$ cat config.mk
export PLATFORM = asap7
export DESIGN_NAME = hazard_control_unit
export DESIGN_NICKNAME = d
export VERILOG_FILES = /design/src/rtl/hazard_control_unit.sv
export SDC_FILE = /design/constraint.sdc
export NUM_CORES = 1
export LEC_CHECK = 0
export BUFFER_PORTS_ARGS = -buffer_cell BUFx2_ASAP7_75t_R
export CAP_MARGIN = 0
export CORE_MARGIN = 2
export CORE_UTILIZATION = 40
export CORNER = TC
export CTS_BUF_LIST = BUFx8_ASAP7_75t_R BUFx16f_ASAP7_75t_R
export DETAILED_ROUTE_END_ITERATION = 8
export GPL_ROUTABILITY_DRIVEN = 0
export GPL_TIMING_DRIVEN = 1
export PLACE_DENSITY_LB_ADDON = 0.3
export SLEW_MARGIN = 20
export SYNTH_ARGS = -nofsm -noshare
export SYNTH_HDL_FRONTEND = slang
export SYNTH_SLANG_ARGS = --single-unit
$ cat constraint.sdc
# times in ps, capacitances in fF
create_clock -name clk -period 500 [get_ports clk]
set_input_delay 150 -clock clk [delete_from_list [all_inputs] [get_ports clk]]
set_output_delay 150 -clock clk [all_outputs]
set_load 0.5 [all_outputs]
$ cat src/rtl/hazard_control_unit.sv
// hazard_control_unit
//   Pipeline hazard controller. Detects load-use hazards against the ID/EX
//   register, flushes the front end after a taken branch, and freezes the
//   whole pipeline while memory is busy. A branch seen while frozen is
//   remembered and its flush is applied on the first unfrozen cycle.
//
//   Parameter FLUSH_CYCLES (1..7): cycles PR1 is flushed after a taken branch.
//   Optional macro HAZARD_STATS_EN adds saturating stall/flush counters.
//
//   Ports:
//     clk, rst                        clock, synchronous active-high reset
//     IFID_rs, IFID_rt, IFID_uses_rt  decode-stage sources
//     PR2_RF_write_en, PR2_MEM_read,
//     PR2_rd                          instruction held in ID/EX
//     branch_taken, mem_busy          redirect request, memory not ready
//     PC/PR1/PR2_write_en             register enables (combinational)
//     PR1_flush, PR2_flush            bubble insertion (combinational)
//     hazard_state                    current controller state
//     stall_count, flush_count        statistics (HAZARD_STATS_EN only)
module hazard_control_unit #(
    parameter int unsigned FLUSH_CYCLES = 1
) (
    input  logic        clk,
    input  logic        rst,
    input  logic [2:0]  IFID_rs,
    input  logic [2:0]  IFID_rt,
    input  logic        IFID_uses_rt,
    input  logic        PR2_RF_write_en,
    input  logic        PR2_MEM_read,
    input  logic [2:0]  PR2_rd,
    input  logic        branch_taken,
    input  logic        mem_busy,
    output logic        PC_write_en,
    output logic        PR1_write_en,
    output logic        PR2_write_en,
    output logic        PR1_flush,
    output logic        PR2_flush,
    output logic [1:0]  hazard_state
`ifdef HAZARD_STATS_EN
    ,
    output logic [15:0] stall_count,
    output logic [15:0] flush_count
`endif
);

    localparam int unsigned FCNT_W = 3;
    localparam logic [FCNT_W-1:0] FCNT_RELOAD = FCNT_W'(FLUSH_CYCLES - 1);

    typedef enum logic [1:0] {
        ST_RUN      = 2'd0,
        ST_FLUSH    = 2'd1,
        ST_MEM_WAIT = 2'd2,
        ST_RSVD     = 2'd3
    } state_t;

    state_t             state_q, state_d;
    logic [FCNT_W-1:0]  fcnt_q, fcnt_d;
    logic               pend_br_q, pend_br_d;

    logic load_use;
    logic eval_run, freeze, capture_br, take_branch, step_flush, stall;

    // Load in ID/EX whose destination is read by the instruction in decode.
    assign load_use = PR2_MEM_read & PR2_RF_write_en & (PR2_rd != 3'd0) &
                      ((PR2_rd == IFID_rs) | (IFID_uses_rt & (PR2_rd == IFID_rt)));

    assign hazard_state = state_q;

    // Action selection, then output/next-state decode from the chosen action.
    always_comb begin
        eval_run     = rst;
        freeze       = 1'b0;
        capture_br   = 1'b0;
        take_branch  = 1'b0;
        step_flush   = 1'b0;
        stall        = 1'b0;
        PC_write_en  = 1'b1;
        PR1_write_en = 1'b1;
        PR2_write_en = 1'b1;
        PR1_flush    = 1'b0;
        PR2_flush    = 1'b0;
        state_d      = ST_RUN;
        fcnt_d       = fcnt_q;
        pend_br_d    = pend_br_q;

        // Branch/load-use of the flushed slot are meaningless during FLUSH.
        if (!rst) begin
            case (state_q)
                ST_FLUSH: begin
                    if (mem_busy) freeze = 1'b1;
                    else          step_flush = 1'b1;
                end
                ST_MEM_WAIT: begin
                    if (mem_busy) begin
                        freeze     = 1'b1;
                        capture_br = branch_taken;
                    end else if (pend_br_q) begin
                        take_branch = 1'b1;
                    end else if (fcnt_q != '0) begin
                        step_flush = 1'b1;
                    end else begin
                        eval_run = 1'b1;
                    end
                end
                default: eval_run = 1'b1;
            endcase
        end

        if (eval_run) begin
            if (mem_busy) begin
                freeze     = 1'b1;
                capture_br = branch_taken;
            end else if (branch_taken) begin
                take_branch = 1'b1;
            end else if (load_use) begin
                stall = 1'b1;
            end
        end

        if (freeze) begin
            PC_write_en  = 1'b0;
            PR1_write_en = 1'b0;
            PR2_write_en = 1'b0;
            state_d      = ST_MEM_WAIT;
            pend_br_d    = pend_br_q | capture_br;
        end

        if (take_branch) begin
            PR1_flush = 1'b1;
            PR2_flush = 1'b1;
            pend_br_d = 1'b0;
            if (FLUSH_CYCLES <= 1) begin
                fcnt_d  = '0;
                state_d = ST_RUN;
            end else begin
                fcnt_d  = FCNT_RELOAD;
                state_d = ST_FLUSH;
            end
        end

        if (step_flush) begin
            PR1_flush = 1'b1;
            if (fcnt_q <= FCNT_W'(1)) begin
                fcnt_d  = '0;
                state_d = ST_RUN;
            end else begin
                fcnt_d  = fcnt_q - FCNT_W'(1);
                state_d = ST_FLUSH;
            end
        end

        if (stall) begin
            PC_write_en  = 1'b0;
            PR1_write_en = 1'b0;
            PR2_flush    = 1'b1;
        end
    end

    // Controller state registers.
    always_ff @(posedge clk) begin
        if (rst) begin
            state_q   <= ST_RUN;
            fcnt_q    <= '0;
            pend_br_q <= 1'b0;
        end else begin
            state_q   <= state_d;
            fcnt_q    <= fcnt_d;
            pend_br_q <= pend_br_d;
        end
    end

`ifdef HAZARD_STATS_EN
    logic [15:0] stall_count_q, stall_count_d;
    logic [15:0] flush_count_q, flush_count_d;

    // Saturating event counters.
    always_comb begin
        stall_count_d = stall_count_q;
        flush_count_d = flush_count_q;
        if (!PC_write_en && (stall_count_q != 16'hFFFF))
            stall_count_d = stall_count_q + 16'd1;
        if (take_branch && (flush_count_q != 16'hFFFF))
            flush_count_d = flush_count_q + 16'd1;
    end

    always_ff @(posedge clk) begin
        if (rst) begin
            stall_count_q <= '0;
            flush_count_q <= '0;
        end else begin
            stall_count_q <= stall_count_d;
            flush_count_q <= flush_count_d;
        end
    end

    assign stall_count = stall_count_q;
    assign flush_count = flush_count_q;
`endif

endmodule

# ---- Word-level counts from Yosys, hierarchy flattened
# Index checks and enable logic that the tools add are counted.
dict set report classes {
  reduce_logical 5
  bitwise_logic 6
  n_addsub 1
  magnitude_cmp 1
  n_mux 44
  eq_ne 4
}
# op n
set ops {}
lappend ops {{$mux W1} 36}
lappend ops {{$mux W3} 3}
lappend ops {{$eq A3 B3 Y1} 2}
lappend ops {{$mux W2} 3}
lappend ops {{$reduce_bool A3 Y1} 2}
lappend ops {{$and A1 B1 Y1} 4}
lappend ops {{$pmux W1 S2} 2}
lappend ops {{$reduce_or A2 Y1} 2}
lappend ops {{$le A3 B1 Y1 const B} 1}
lappend ops {{$sub A3 B1 Y3 const B} 1}
lappend ops {{$eq A2 B1 Y1 const B} 1}
lappend ops {{$eq A2 B2 Y1 const B} 1}
lappend ops {{$or A1 B1 Y1} 2}
lappend ops {{$reduce_bool A2 Y1} 1}
dict set report totals {
  word_cells 64
  reg_bits 6
}

# ---- Longest topological paths before layout
dict set report depth {
  ltp_word 10
  ltp_mapped 6
  mapped_depth_nobuf 5
}

# ---- Least setup slack after synthesis
# OpenSTA, ideal clock, no wires.
dict set report synth_timing {
  path_kind {input port to output port}
  startpoint {in PR2_rd[2]}
  endpoint {out PR1_write_en}
  path_buffers 1
  arrival_time_ps 301.4
  path_stages 6
  setup_slack_ps 48.6
  path_cell_list {XNOR2x2 > AND4x1 > NOR2x1 > OR4x1 > AND2x2 > BUFx2}
}
dict set report synth_via {
  elab_chain_cells 9
}
# item line
set synth_rtl {}
lappend synth_rtl {{start: declaration} 30} ;# input logic [2:0] PR2_rd,
lappend synth_rtl {{$eq A3 B3 Y1} 65} ;# ((PR2_rd == IFID_rs) | (IFID_uses_rt & (PR2_rd == IFID_rt)));
lappend synth_rtl {{$and A1 B1 Y1} 65}
lappend synth_rtl {{$or A1 B1 Y1} 65}
lappend synth_rtl {{$and A1 B1 Y1 *} 64} ;# assign load_use = PR2_MEM_read & PR2_RF_write_en & (PR2_rd != 3'd0) &
lappend synth_rtl {{$mux W1 *} 115} ;# end else if (load_use) begin
lappend synth_rtl {{$mux W1 *} 113} ;# end else if (branch_taken) begin
lappend synth_rtl {{$mux W1 *} 110} ;# if (mem_busy) begin
lappend synth_rtl {{$mux W1 *} 109} ;# if (eval_run) begin
lappend synth_rtl {{$mux W1 *} -}
lappend synth_rtl {{end: declaration} 34} ;# output logic PR1_write_en,
# Mark *: on every way between the ends. The rest lies on a longest branch, timed or not.

# ---- Worst setup path in the final report
dict set report layout_timing {
  startpoint {in PR2_rd[2]}
  endpoint {out PR1_write_en}
}
dict set report layout_via {
  elab_chain_cells 9
}
# item line
set layout_rtl {}
lappend layout_rtl {{$eq A3 B3 Y1} 65}
lappend layout_rtl {{$and A1 B1 Y1} 65}
lappend layout_rtl {{$or A1 B1 Y1} 65}
lappend layout_rtl {{$and A1 B1 Y1 *} 64}
lappend layout_rtl {{$mux W1 *} 115}
lappend layout_rtl {{$mux W1 *} 113}
lappend layout_rtl {{$mux W1 *} 110}
lappend layout_rtl {{$mux W1 *} 109}
lappend layout_rtl {{$mux W1 *} 152} ;# if (stall) begin
# Marks and branches as above.

==> run_results.csv <==
group,metric,value,unit
placement,dp_hpwl,134.3,µm
setup_path,required,350,ps
synthesis,yosysTopAreaCellShare,26.26,%
grt,grt_pass1_wl,247,µm
finish,final_cells,109,
timing,finalSetupViolCount,0,
power,peakVddDrop,0.002152,V
floorplan,rows,14,
clock_tree,cts_made_buffers,3,
routing,drt-initial-drc-count,13,
routing,drc,0,
timing,fin_ws,20.78,ps
finish,regArea,1.750,µm²
clock_tree,cts_setup_buffers,0,
synthesis,synth.distinct_cells,21,
clock_tree,cts.sinks,6,
synthesis,syn_area,6.663,µm²
synthesis,yosys_most_used_dff,"DFFHQNx1",
synthesis,yosysMostFrequentCell,"INVx1",
routing,route.top_layer_used,"M5",
setup_path,max_stage_delay,43,ps
clock_tree,cts.repair.resized,0,
finish,antenna_cells,0,
routing,m3WireLength,63,µm
floorplan,die_area,65.30,µm²
clock_tree,clock_latency,41,ps
floorplan,core_area,15.10,µm²
clock_tree,htreeDepth,1,
grt,grt_max_degree,7,
finish,syn2layout_area_growth,43.11,%
placement,pre_cts_ws,20.03,ps
clock_tree,ctsHoldBuffers,0,
setup_path,cp_cell_sequence,"BUFx2, XNOR2x2, AND4x1, NOR2x1, OR4x1, AND2x2, BUFx2",
synthesis,synthTopCellsByCount,"INVx1, DFFHQNx1, NAND2x1, XNOR2x2, AND3x1",
run_status,status,"complete, no violations",
timing,rsz0062_at_grt,"no",
finish,final_nets,99,
timing,slew_headroom,85.05,%
synthesis,synth_seq_cells,6,
routing,wl_m2,51,µm
setup_path,crit_slowest_cell,"OR4x1",
grt,overflow,0,
setup_path,cp-end-kind,"output pin",
clock_tree,cts.clk_slew.worst_paths,10,ps
setup_path,cp.arrival,329,ps
routing,wire_per_inst,1.394,µm
timing,finalCriticalPeriod,479.2,ps
routing,num_vias,572,
power,power_density,5282,nW/µm²
finish,fillers,80,
synthesis,ys.warnings.count,1,
setup_path,ff2ff_setup_slack,271,ps
setup_path,worstPathMaxFanout,3,
synthesis,syn_nets,73,
setup_path,critPathLaunchType,"input port",
synthesis,synth_top_cell_by_area,"DFFHQNx1",
timing,fin_skew,0.8189,ps
min_path,min_path_type,"flop to flop",
grt,grt_use_total,3.032,%
clock_tree,cts_tree,"built",
power,p_leak,8.064,nW
synthesis,ys_async_sr_fraction,0,%
timing,worstMarginPinSlew,47.84,ps
power,power,0.00005036,W
routing,antenna_left,0,
placement,port_buffers,22,
timing,hold_viol,0,
synthesis,yosys-top-cells-area,"DFFHQNx1, XNOR2x2, NAND2x1",
timing,fin_crit_sh,95.84,%
run,cap_violations,0,
setup_path,cpMostUsedCell,"BUFx2",
finish,drive_gt1_share,51.85,%
clock_tree,clk_path_buf_depth,2,
synthesis,syn_avg_cell_area,0.1169,µm²
setup_path,crit_type,"input port to output pin",
floorplan,dieWidth,8.081,µm
timing,final_max_slew_viol_count,0,
routing,firstDrtPassIters,2,
floorplan,start_util,44.11,%
routing,wl_m4,20,µm
synthesis,netlist_instances,57,
timing,fmax,2087,MHz
routing,drt_wl_total,152,µm
synthesis,synth_seq_area_share,26.26,%
clock_tree,clockRootBuffer,"BUFx8",
routing,drt-vias-per-instance,5.248,
finish,multi_input_area,4.432,µm²
placement,placed_cells,106,
timing,fin_setup_tns,0,ps
floorplan,chipHeight,8.081,µm
grt,grt_pass1_vias,547,
floorplan,io_pins,23,
==> flip-flops by register name, indices dropped and copies added, names as in the netlist <==
name	flops
fcnt_q	3
hazard_state	2
pend_br_q	1
==> layout by cell type (no fill, tap or decap) <==
cell | Yosys | layout
NOR2x1 | 3 | 3
AO32x2 | 1 | 1
INVx1 | 8 | 8
DFFHQNx1 | 6 | 6
INVx2 | 1 | 1
AOI221x1 | 1 | 1
AND3x1 | 4 | 4
AND2x2 | 2 | 2
OR2x2 | 2 | 2
OR4x1 | 2 | 2
AOI21x1 | 3 | 3
OA211x2 | 2 | 2
AO21x2 | 1 | 1
AND3x2 | 1 | 1
AO21x1 | 2 | 2
BUFx8 | 0 | 3
OA21x2 | 1 | 1
BUFx2 | 1 | 22
XNOR2x2 | 6 | 6
OR3x1 | 2 | 2
NAND2x1 | 6 | 6
AND4x1 | 2 | 2
==> worst max-delay path: cells and delay by family <==
family | cells | cell delay (ps)
buffers and inverters | 2 | 38
and+or+nand+nor | 4 | 111
xor gates and xnor gates | 1 | 29
==> path summary, 6_finish.rpt <==
kind,to,start,cells after the start
setup / recovery,PR1_write_en,PR2_rd[2],7
hold reg to reg,hazard_state[0],fcnt_q[2],1
hold / removal,hazard_state[0],fcnt_q[2],1
setup reg to reg,fcnt_q[0],fcnt_q[0],5
==> cell families after synthesis <==
kind of cell / Yosys count / share of synthesized area, %
buffers and inverters: 10 / 7.221
xor gates and xnor gates: 6 / 14.44
DFF: 6 / 26.26
AOI/OAI and AO/OA: 11 / 19.47
and+or+nand+nor: 24 / 32.60
==> metrics by stage <==
stage	util, %	hold slack [ps]	instance area [µm²]
finish	63.13	65.56	9.535
global route	63.13	67.95	9.535
CTS	63.13	65.69	9.535
detailed placement	59.65	65.32	9.010
global placement	59.65	64.56	9.010
floorplan	-	60.39	6.663
==> metal layers <==
| metal | GRT usage [%] | vias to the layer above |
|---|---|---|
| M1 | - | 241 |
| M2 | 5.319 | 274 |
| M3 | 4.900 | 42 |
| M4 | 2.105 | 15 |
| M5 | 2.884 | 0 |
| M6 | 0 | 0 |
| M7 | 0 | - |
==> layout make-up <==
class	count	share of cell area (%)
tap	28	8.563
timing repair buffer	22	16.82
multi-input combinational	41	46.48
clock buffer	3	5.505
inverter	9	4.281
sequential	6	18.35
==> report_power, final <==
part	internal (W)	switching [W]	total, W
registers	0.0000146	0.000000261	0.0000149
clock network	0.0000202	0.00000605	0.0000263
logic	0.00000555	0.00000365	0.00000920
total	0.0000404	0.00000996	0.0000504
Power figures use the tool's default switching activity.
